File: src/rtl/pc_branch_ctrl_if.sv
// ============================================================================
// Module   : pc_branch_ctrl_if
// Purpose  : Comparator flags, decode controls and PC/trap results exchanged
//            between the core datapath and the PC/branch stage.
// Revision : 1.0  initial release
// ============================================================================
`default_nettype none

interface pc_branch_ctrl_if;
  logic        beq, bne, blt, bge, bltu, bgeu;
  logic [2:0]  funct3;
  logic        branch, jal, jalr;
  logic [31:0] imm;
  logic [31:0] rs1;
  logic        stall;
  logic        fetch_ready;
  logic [31:0] pc;
  logic [31:0] pc_plus4;
  logic        taken;
  logic        misalign_trap;
  logic [31:0] trap_addr;
  logic [31:0] branch_count;
  logic [31:0] taken_count;

  modport master (
    output beq, bne, blt, bge, bltu, bgeu, funct3, branch, jal, jalr,
           imm, rs1, stall, fetch_ready,
    input  pc, pc_plus4, taken, misalign_trap, trap_addr,
           branch_count, taken_count
  );

  modport slave (
    input  beq, bne, blt, bge, bltu, bgeu, funct3, branch, jal, jalr,
           imm, rs1, stall, fetch_ready,
    output pc, pc_plus4, taken, misalign_trap, trap_addr,
           branch_count, taken_count
  );
endinterface

`default_nettype wire

File: src/rtl/pc_branch_ctrl.sv
// ============================================================================
// Module   : pc_branch_ctrl
// Purpose  : PC register, branch/jump resolution and misaligned-target trap.
//            Optional statistics counters enabled by macro BRANCH_STATS_EN.
// Revision : 1.0  initial release
// ============================================================================
`default_nettype none

module pc_branch_ctrl #(
  parameter logic [31:0] RESET_PC = 32'h0000_0000,
  parameter logic [31:0] TRAP_VEC = 32'h0000_0100
) (
  input  wire logic     clk,
  input  wire logic     rst_n,
  pc_branch_ctrl_if.slave bus
);

  typedef enum logic [0:0] {
    ST_RUN  = 1'b0,
    ST_TRAP = 1'b1
  } state_t;

  state_t      state_q, state_d;
  logic [31:0] pc_q, pc_d;
  logic [31:0] trap_addr_q, trap_addr_d;
  logic        trap_q, trap_d;

  logic        w_cond;
  logic        w_taken;
  logic        w_advance;
  logic        w_misalign;
  logic [31:0] w_target;
  logic [31:0] w_pc_plus4;
  logic [31:0] w_next_pc;

  // funct3 010/011 are not branch encodings and never redirect
  always_comb begin
    w_cond = 1'b0;
    case (bus.funct3)
      3'b000:  w_cond = bus.beq;
      3'b001:  w_cond = bus.bne;
      3'b100:  w_cond = bus.blt;
      3'b101:  w_cond = bus.bge;
      3'b110:  w_cond = bus.bltu;
      3'b111:  w_cond = bus.bgeu;
      default: w_cond = 1'b0;
    endcase
  end

  assign w_pc_plus4 = pc_q + 32'd4;
  assign w_target   = bus.jalr ? ((bus.rs1 + bus.imm) & ~32'h1) : (pc_q + bus.imm);
  assign w_taken    = bus.jalr | bus.jal | (bus.branch & w_cond);
  assign w_next_pc  = w_taken ? w_target : w_pc_plus4;
  assign w_advance  = (state_q == ST_RUN) & ~bus.stall & bus.fetch_ready;
  assign w_misalign = w_advance & w_taken & (w_target[1:0] != 2'b00);

  always_ff @(posedge clk or negedge rst_n) begin
    if (!rst_n) begin
      state_q     <= ST_RUN;
      pc_q        <= RESET_PC;
      trap_addr_q <= 32'h0;
      trap_q      <= 1'b0;
    end else begin
      state_q     <= state_d;
      pc_q        <= pc_d;
      trap_addr_q <= trap_addr_d;
      trap_q      <= trap_d;
    end
  end

  always_comb begin
    state_d     = state_q;
    pc_d        = pc_q;
    trap_addr_d = trap_addr_q;
    trap_d      = trap_q;
    case (state_q)
      ST_RUN: begin
        if (w_misalign) begin
          trap_addr_d = w_target;
          trap_d      = 1'b1;
          state_d     = ST_TRAP;
        end else if (w_advance) begin
          pc_d = w_next_pc;
        end
      end
      ST_TRAP: begin
        pc_d    = TRAP_VEC;
        trap_d  = 1'b0;
        state_d = ST_RUN;
      end
      default: state_d = ST_RUN;
    endcase
  end

  assign bus.pc            = pc_q;
  assign bus.pc_plus4      = w_pc_plus4;
  assign bus.taken         = w_taken;
  assign bus.misalign_trap = trap_q;
  assign bus.trap_addr     = trap_addr_q;

`ifdef BRANCH_STATS_EN
  logic [31:0] branch_count_q, taken_count_q;
  logic        w_count_en;

  // A branch shadowed by a jump is not a branch; misaligned branches still count
  assign w_count_en = w_advance & bus.branch & ~bus.jal & ~bus.jalr;

  always_ff @(posedge clk or negedge rst_n) begin
    if (!rst_n) begin
      branch_count_q <= 32'h0;
      taken_count_q  <= 32'h0;
    end else begin
      if (w_count_en && branch_count_q != 32'hFFFF_FFFF)
        branch_count_q <= branch_count_q + 32'd1;
      if (w_count_en && w_cond && taken_count_q != 32'hFFFF_FFFF)
        taken_count_q <= taken_count_q + 32'd1;
    end
  end

  assign bus.branch_count = branch_count_q;
  assign bus.taken_count  = taken_count_q;
`else
  assign bus.branch_count = 32'h0;
  assign bus.taken_count  = 32'h0;
`endif

endmodule

`default_nettype wire
File: src/flat_wrapper.sv
// flat-port wrapper written by rule: the top's interface ports become plain ports
module pc_branch_ctrl_flat 
#(
  parameter logic [31:0] RESET_PC = 32'h0000_0000,
  parameter logic [31:0] TRAP_VEC = 32'h0000_0100
)
  (clk, rst_n, bus_beq, bus_bne, bus_blt, bus_bge, bus_bltu, bus_bgeu, bus_funct3, bus_branch, bus_jal, bus_jalr, bus_imm, bus_rs1, bus_stall, bus_fetch_ready, bus_pc, bus_pc_plus4, bus_taken, bus_misalign_trap, bus_trap_addr, bus_branch_count, bus_taken_count);
  pc_branch_ctrl_if bus_i ();
  input  wire logic clk;
  input  wire logic rst_n;
  input wire logic [$bits(bus_i.beq)-1:0] bus_beq;
  input wire logic [$bits(bus_i.bne)-1:0] bus_bne;
  input wire logic [$bits(bus_i.blt)-1:0] bus_blt;
  input wire logic [$bits(bus_i.bge)-1:0] bus_bge;
  input wire logic [$bits(bus_i.bltu)-1:0] bus_bltu;
  input wire logic [$bits(bus_i.bgeu)-1:0] bus_bgeu;
  input wire logic [$bits(bus_i.funct3)-1:0] bus_funct3;
  input wire logic [$bits(bus_i.branch)-1:0] bus_branch;
  input wire logic [$bits(bus_i.jal)-1:0] bus_jal;
  input wire logic [$bits(bus_i.jalr)-1:0] bus_jalr;
  input wire logic [$bits(bus_i.imm)-1:0] bus_imm;
  input wire logic [$bits(bus_i.rs1)-1:0] bus_rs1;
  input wire logic [$bits(bus_i.stall)-1:0] bus_stall;
  input wire logic [$bits(bus_i.fetch_ready)-1:0] bus_fetch_ready;
  output wire logic [$bits(bus_i.pc)-1:0] bus_pc;
  output wire logic [$bits(bus_i.pc_plus4)-1:0] bus_pc_plus4;
  output wire logic [$bits(bus_i.taken)-1:0] bus_taken;
  output wire logic [$bits(bus_i.misalign_trap)-1:0] bus_misalign_trap;
  output wire logic [$bits(bus_i.trap_addr)-1:0] bus_trap_addr;
  output wire logic [$bits(bus_i.branch_count)-1:0] bus_branch_count;
  output wire logic [$bits(bus_i.taken_count)-1:0] bus_taken_count;
  assign bus_i.beq = bus_beq;
  assign bus_i.bne = bus_bne;
  assign bus_i.blt = bus_blt;
  assign bus_i.bge = bus_bge;
  assign bus_i.bltu = bus_bltu;
  assign bus_i.bgeu = bus_bgeu;
  assign bus_i.funct3 = bus_funct3;
  assign bus_i.branch = bus_branch;
  assign bus_i.jal = bus_jal;
  assign bus_i.jalr = bus_jalr;
  assign bus_i.imm = bus_imm;
  assign bus_i.rs1 = bus_rs1;
  assign bus_i.stall = bus_stall;
  assign bus_i.fetch_ready = bus_fetch_ready;
  assign bus_pc = bus_i.pc;
  assign bus_pc_plus4 = bus_i.pc_plus4;
  assign bus_taken = bus_i.taken;
  assign bus_misalign_trap = bus_i.misalign_trap;
  assign bus_trap_addr = bus_i.trap_addr;
  assign bus_branch_count = bus_i.branch_count;
  assign bus_taken_count = bus_i.taken_count;
  pc_branch_ctrl #(.RESET_PC(RESET_PC), .TRAP_VEC(TRAP_VEC)) u_core (.clk(clk), .rst_n(rst_n), .bus(bus_i));
endmodule
File: config.mk
export PLATFORM = ihp-sg13g2
export DESIGN_NAME = pc_branch_ctrl_flat
export DESIGN_NICKNAME = d
export VERILOG_FILES = /design/src/rtl/pc_branch_ctrl_if.sv /design/src/rtl/pc_branch_ctrl.sv /design/src/flat_wrapper.sv
export SDC_FILE = /design/constraint.sdc
export NUM_CORES = 1
export LEC_CHECK = 0
export ABC_AREA = 1
export BUFFER_PORTS_ARGS = -buffer_cell sg13g2_buf_2
export CORE_MARGIN = 24
export CORE_UTILIZATION = 30
export CTS_BUF_LIST = sg13g2_buf_4
export DETAILED_ROUTE_END_ITERATION = 10
export PLACE_DENSITY = 0.61
export SYNTH_ARGS = -nofsm -noshare
export SYNTH_HDL_FRONTEND = slang
export SYNTH_SLANG_ARGS = --single-unit
File: constraint.sdc
create_clock -name clk -period 7.15 [get_ports clk]
set_clock_uncertainty 0.1 [all_clocks]
set_input_delay 1.7875 -clock clk [delete_from_list [all_inputs] [get_ports clk]]
set_output_delay 1.7875 -clock clk [all_outputs]
set_load 0.005 [all_outputs]
==> metrics.yaml, run 1 <==
sta:
  finalCritPeriodShare_pct: 75.82
  hold_viol: 0
  tightest_slew_ps: 284.8
  fin_crit_ps: 5421
  maxSlewViolCount: 0
  fin_tns_setup_ps: 0
  rsz0062_at_grt: "no"
  timing.slew.headroom_pct: 88.64
  fmax_ghz: 0.1845
  finalSetupViolCount: 0
  fanout_violations: 1
yosys:
  ys_seq_area_share_pct: 27.09
  synthCells: 1064
  ys_types: 32
  synth_top_area_cell: "dfrbpq_1"
  yosysWarningCount: 1
  syn_avg_cell_area_sq_um: 11.22
  synthTopCellsByArea: "dfrbpq_1 27%, nand2_1 16%, inv_1 7.9%"
  synthFlopType: "dfrbpq_1"
  yosysTopAreaCellShare_pct: 27.09
  synth-seq-cells: 66
  syn_area_sq_um: 11940
setup_path:
  crit_slowest_cell: "dfrbpq_1"
  crit_fanout: 7
  crit_path_max_incr_delay_ps: 280
  worstPathRequired_ps: 5260
  critPathLaunchType: "flip-flop"
  cp-end-kind: "primary output"
  critPathKind: "flip-flop to primary output"
  arrival_ps: 3530
floorplan:
  core_area_sq_um: 39150
  rows: 52
  num_io_pins: 242
  initial_core_util_pct: 30.49
  n_tap_cell: 0
  die_area_sq_um: 61240
  die_h_um: 247.5
  die_w_um: 247.5
clock_network:
  cts_root_buf: "buf_4"
  cts_sinks: 66
  clk_transition_reported_paths_ps: 50
  cts_hold_buf: 0
  cts_setup_buffers: 0
  htreeDepth: 4
  insertion_delay_ps: 300
  tritoncts: "done"
  cts_resized: 0
  cts_max_path_buffers: 2
  numCtsBuffers: 17
outcome:
  status: "finished, violations left"
  violations: "fanout limit"
power_and_ir_drop:
  ir_worst_vdd_uv: 2445
  power_density_nw_per_um2: 124.6
  pwr-share-clk_pct: 12.0
  internal_power_uw: 1120
  pwr-share-seq_pct: 45.0
  leakage_uw: 1.630
  sw_frac_of_total_pct: 34.73
  p_comb_share_pct: 43.0
  p_switching_uw: 597.1
grt:
  overflow: 0
  grt_max_degree: 17
  grt_pass1_vias: 6917
  antenna_found_initial: 0
  grt_first_pass_wirelength_um: 47440
  grt_usage_pct: 6.858
final_layout:
  layout_commonest_cell: "nand2_1"
  areaGrowthSynthToFinish_pct: 15.63
  n_antenna_cell: 0
  final-seq-area_sq_um: 3233
  layout.cells.most_common_list: "267 x nand2_1, 187 x inv_1, 177 x buf_2"
  nFillCells: 2691
  drive_above_1_share_pct: 22.74
  multiInputGateArea_sq_um: 6831
  layout.nets: 1352
  stdcell_count: 1284
route:
  drt_first_pass_iters: 4
  routedWlPerCell_um: 25.32
  wl_um: 32510
  postRouteAntennaNets: 0
  drc_errors: 0
  routed_via_density: 5.262
  drt_iter0_markers: 267
  num_vias: 6756
flow_run:
  drv_cap: 0
place:
  gp_congestion: 0.5894
  dp_cells: 1253
  dp_hpwl_um: 28410
  numPortBuffers: 177
worst_hold_path:
  min_path_type: "flip-flop to flip-flop"
cell families after synthesis:
family	Yosys count	synth area share, %
and+or+nand+nor	497	35.81
buffers and inverters	278	15.63
muxes	30	4.560
DFF	66	27.09
xor gates and xnor gates	35	4.256
other	1	0.06080
AOI/OAI and AO/OA	157	12.59
flip-flops by register name, summed over array words and instances, names as in the netlist:
signal,cells
u_core.bus.pc,32
u_core.state_q,1
u_core.bus.misalign_trap,1
u_core.bus.trap_addr,32
critical path: cells and delay by family (launching register included):
family | cells | cell delay, ps
and+or+nand+nor | 21 | 2530
buffers and inverters | 4 | 310
DFF | 1 | 280
xor gates and xnor gates | 1 | 120
layer usage:
| metal | track usage [%] | routed length, um |
|---|---|---|
| Metal2 | 15.29 | 15960 |
| Metal3 | 12.38 | 15820 |
| Metal4 | 0 | 709 |
| Metal5 | 0 | 16 |
synthesized netlist by cell type (3+ instances only):
| cell type | n |
|---|---|
| o21ai_1 | 44 |
| buf_1 | 82 |
| xnor2_1 | 31 |
| inv_2 | 11 |
| nor2_1 | 22 |
| nand2b_2 | 4 |
| buf_8 | 6 |
| nand2_2 | 66 |
| mux2_1 | 30 |
| inv_1 | 173 |
| nand2b_1 | 31 |
| dfrbpq_1 | 66 |
| nand3_1 | 66 |
| nand3b_1 | 26 |
| a22oi_1 | 26 |
| nand2_1 | 267 |
| inv_4 | 3 |
| a21oi_1 | 81 |
| nor3_2 | 6 |
| xor2_1 | 4 |
| a21oi_2 | 5 |
per-stage QoR:
stage          area [sq um]  total power [uW]  hold WS [ps]  util, %  setup WS (ps)
3_3_place_gp          13480              1523         189.9    34.43           2063
6_report              13800              1719         203.1    35.25           1729
3_5_place_dp          13480              1531         189.8    34.43           2011
2_1_floorplan         12390              1222         165.3        -           2647
4_1_cts               13800              1738         203.5    35.25           1661
5_1_grt               13800              1853         220.6    35.25           1290
path summary, 6_finish.rpt:
kind | slack [ps] | endpoint | start | cells after the start
max | 1730 | bus_pc_plus4[31] | u_core.bus.pc[2] | 26
min | 200 | u_core.bus.misalign_trap | u_core.bus.misalign_trap | 2
max reg2reg | 3620 | u_core.bus.pc[31] | u_core.bus.pc[2] | 27
min reg2reg | 200 | u_core.bus.misalign_trap | u_core.bus.misalign_trap | 2
max in group asynchronous | 4330 | u_core.bus.pc[9] | rst_n | 5
min in group asynchronous | 1630 | u_core.bus.trap_addr[0] | rst_n | 1
layout make-up:
class | count | share of cell area [%]
Sequential cell | 66 | 23.43
Inverter | 187 | 7.638
Clock buffer | 17 | 1.788
Clock inverter | 14 | 0.5521
Multi-Input combinational cell | 719 | 49.49
Tie cell | 64 | 3.365
Timing Repair Buffer | 217 | 13.74
power groups by stage:
stage          Sequential, uW  Clock [uW]  Combinational, uW
6_report                  774         206                739
5_1_grt                   790         229                835
4_1_cts                   776         210                752
3_5_place_dp              782           0                749
3_3_place_gp              781           0                742
2_1_floorplan             766           0                456
(Power assumes the default switching activity.)
==> inputs of run 2 (changes only) <==
--- a/config.mk
+++ b/config.mk
@@ -5,13 +5,13 @@
 export SDC_FILE = /design/constraint.sdc
 export NUM_CORES = 1
 export LEC_CHECK = 0
-export ABC_AREA = 1
+export ABC_AREA = 0
 export BUFFER_PORTS_ARGS = -buffer_cell sg13g2_buf_2
 export CORE_MARGIN = 24
 export CORE_UTILIZATION = 30
 export CTS_BUF_LIST = sg13g2_buf_4
 export DETAILED_ROUTE_END_ITERATION = 10
-export PLACE_DENSITY = 0.61
+export PLACE_DENSITY = 0.62
 export SYNTH_ARGS = -nofsm -noshare
 export SYNTH_HDL_FRONTEND = slang
 export SYNTH_SLANG_ARGS = --single-unit
==> constraint.sdc (replaced) <==
create_clock -name clk -period 4.3 [get_ports clk]
set_clock_uncertainty 0.1 [all_clocks]
set_input_delay 1.075 -clock clk [delete_from_list [all_inputs] [get_ports clk]]
set_output_delay 1.075 -clock clk [all_outputs]
set_load 0.005 [all_outputs]
==> run 2 against run 1 <==
The flow still finishes with violations (fanout limit). Area after synthesis increased by 9.8%. Die area increased by 7.9%. Cell area increased by 6.9%. Sequential cell count unchanged. Total power increased by 98%. Critical path depth decreased by 15. Synthesized cell count increased by 1.1%. Setup slack got worse by 1300 ps. Worst hold slack got worse by 13 ps. Critical path type unchanged. Critical endpoint is now bus_pc_plus4[30].
==> metrics.yaml, run 2 <==
yosys:
  synth_top_area_cell: "dfrbpq_1"
  syn_avg_cell_area_sq_um: 12.18  # +8.6%
  synthFlopType: "dfrbpq_1"
  synthTopCellsByArea: "dfrbpq_1 25%, xnor2_1 9.2%, o21ai_1 8.9%"
  ys_types: 35  # +9.4%
  synthTopCellsByCount: "139 x buf_1, 128 x o21ai_1, 110 x nor2_1"
  syn_area_sq_um: 13110  # +9.8%
  yosysWarningCount: 1  # unchanged
  synth-seq-cells: 66  # unchanged
  ys_seq_area_share_pct: 24.66  # -2.4 points
  synthMostInstantiatedCell: "buf_1"
  synthCells: 1076  # +1.1%
  yosysTopAreaCellShare_pct: 24.66  # -2.4 points
floorplan:
  num_io_pins: 242  # unchanged
  n_tap_cell: 0  # unchanged
  die_w_um: 257.1  # +3.9%
  core_area_sq_um: 42620  # +8.9%
  initial_core_util_pct: 30.76  # +0.28 points
  rows: 54  # +3.8%
  die_area_sq_um: 66070  # +7.9%
  die_h_um: 257.1  # +3.9%
clock_network:
  cts_max_path_buffers: 2  # unchanged
  cts_sinks: 66  # unchanged
  cts_setup_buffers: 0  # unchanged
  cts_hold_buf: 0  # unchanged
  tritoncts: "done"
  cts_root_buf: "buf_4"
  cts_resized: 0  # unchanged
  numCtsBuffers: 17  # unchanged
  clk_transition_reported_paths_ps: 40  # about the same
  insertion_delay_ps: 310  # about the same
  htreeDepth: 4  # unchanged
outcome:
  status: "finished, violations left"
  violations: "fanout limit"
route:
  num_vias: 7598  # +12%
  drc_errors: 0  # unchanged
  postRouteAntennaNets: 0  # unchanged
  drt_iter0_markers: 364  # +36%
  drt_first_pass_iters: 4  # unchanged
  wl_um: 39520  # +22%
  routed_via_density: 6.011  # +14%
  routedWlPerCell_um: 31.27  # +23%
grt:
  antenna_found_initial: 0  # unchanged
  grt_pass1_vias: 7694  # +11%
  grt_first_pass_wirelength_um: 57400  # +21%
  overflow: 0  # unchanged
  grt_usage_pct: 7.727  # +0.87 points
  grt_max_degree: 17  # unchanged
power_and_ir_drop:
  pwr-share-seq_pct: 39.9  # -5.1 points
  ir_worst_vdd_uv: 2865  # +17%
  p_switching_uw: 1304  # +120%
  leakage_uw: 1.781  # +9.3%
  p_comb_share_pct: 50.3  # +7.3 points
  pwr-share-clk_pct: 9.8  # -2.2 points
  power_density_nw_per_um2: 230.2  # +85%
  internal_power_uw: 2091  # +87%
  sw_frac_of_total_pct: 38.40  # +3.7 points
setup_path:
  critPathLaunchType: "flip-flop"
  arrival_ps: 2720  # -810 ps
  critPathKind: "flip-flop to primary output"
  worstPathRequired_ps: 3120  # -2140 ps
  cp-end-kind: "primary output"
  crit_fanout: 8  # +1
final_layout:
  stdcell_count: 1264  # -1.6%
  layout.nets: 1332  # -1.5%
  layout_commonest_cell: "buf_2"
  drive_above_1_share_pct: 15.90  # -6.8 points
  layout.cells.most_common_list: "177 x buf_2, 128 x o21ai_1, 110 x nor2_1"
  n_antenna_cell: 0  # unchanged
  areaGrowthSynthToFinish_pct: 12.54
  nFillCells: 2948  # +9.6%
  fin_area_sq_um: 14750  # +6.9%
worst_hold_path:
  min_path_type: "flip-flop to flip-flop"
place:
  postPlaceCellArea_sq_um: 14420  # +7.0%
  numPortBuffers: 177  # unchanged
  pre_cts_slack_ps: 413.9  # -1597 ps
  gp_congestion: 0.5934  # +0.68%
  dp_cells: 1233  # -1.6%
  dp_hpwl_um: 33230  # +17%
sta:
  fanout_violations: 1  # unchanged
  fmax_ghz: 0.2566
  hold_viol: 0  # unchanged
  setup_slack_ps: 403.5  # -1325 ps
  fin_crit_ps: 3896
  fin_tns_setup_ps: 0  # unchanged
  rsz0062_at_grt: "no"
  finalSetupViolCount: 0  # unchanged
  maxSlewViolCount: 0  # unchanged
  tightest_slew_ps: 318.1  # +33.39 ps
  holdWs_ps: 189.9  # -13.24 ps
  finalCritPeriodShare_pct: 90.62
  timing.slew.headroom_pct: 87.31  # -1.3 points
flow_run:
  drv_cap: 0  # unchanged
[run 2: cell types whose count changed after synthesis, sizes merged, moves of 20 or more]
cell / before / now
a21o: 0 / 26
a221oi: 1 / 23
and2: 2 / 36
buf: 91 / 166
inv: 187 / 32
nand2: 333 / 89
nand2b: 35 / 15
nand3: 66 / 21
nor2: 24 / 110
nor3: 7 / 31
o21ai: 44 / 128
or2: 1 / 24
xnor2: 31 / 83
xor2: 4 / 46
[run 2: final timing paths]
path,start,endpoint,slack (ps),cells past startpoint
setup / recovery,u_core.bus.pc[4],bus_pc_plus4[30],400,11
hold / removal,u_core.bus.trap_addr[24],u_core.bus.trap_addr[24],190,2
hold reg to reg,u_core.bus.trap_addr[24],u_core.bus.trap_addr[24],190,2
setup reg to reg,u_core.bus.pc[6],u_core.bus.pc[30],1490,15
min in group asynchronous,rst_n,u_core.bus.pc[6],930,1
max in group asynchronous,rst_n,u_core.bus.pc[24],2380,4
[run 2: routing by layer]
metal,part of all wire [%],up-vias,GRT usage (%),wire length (um)
Metal5,0,-,0,0
Metal4,1.7,0,0,678
Metal3,49,140,13.35,19220
Metal2,50,3540,17.97,19620
Metal1,-,3918,-,-
[run 2: per-stage QoR]
stage / power, uW / utilization (%)
after global placement: 3043 / 33.84
final: 3397 / 34.62
after CTS: 3410 / 34.59
after detailed placement: 3073 / 33.84
after floorplan: 2409 / -
after global routing: 3642 / 34.62
[run 2: cell type report]
cell class                 count  area [sq um]  share of cell area [%]
timing repair buffer         260          2208                   14.97
clock buffer                  17         246.8                   1.672
multi-input combinational    811          8352                   56.60
clock inverter                14         76.20                  0.5165
tie                           64         464.5                   3.148
sequential                    66          3233                   21.91
inverter                      32         174.2                   1.181
[run 2: power groups by stage]
stage               Combinational (uW)  Sequential [uW]  Clock (uW)
floorplan                         1120             1290           0
global placement                  1680             1360           0
detailed placement                1710             1370           0
CTS                               1720             1360         335
global route                      1890             1380         367
finish                            1710             1360         331
[run 2: worst max-delay path, cell delays in order (launching register included)]
cell and delay (ps):
dfrbpq_1 300, and3_1 250, and4_1 260, nand2_1 190
nor4_2 280, and2_1 220, and2_1 180, nand2_1 120
nor3_1 210, nand2_1 150, xnor2_1 140, buf_2 110
[run 2: cells by family after synthesis]
family	after synthesis	synth area share, %
flops	66	24.66
compound gates	273	20.92
xor+xnor	129	14.28
buf+inv	198	11.67
other cells	1	0.05536
simple gates	391	25.77
mux	18	2.643
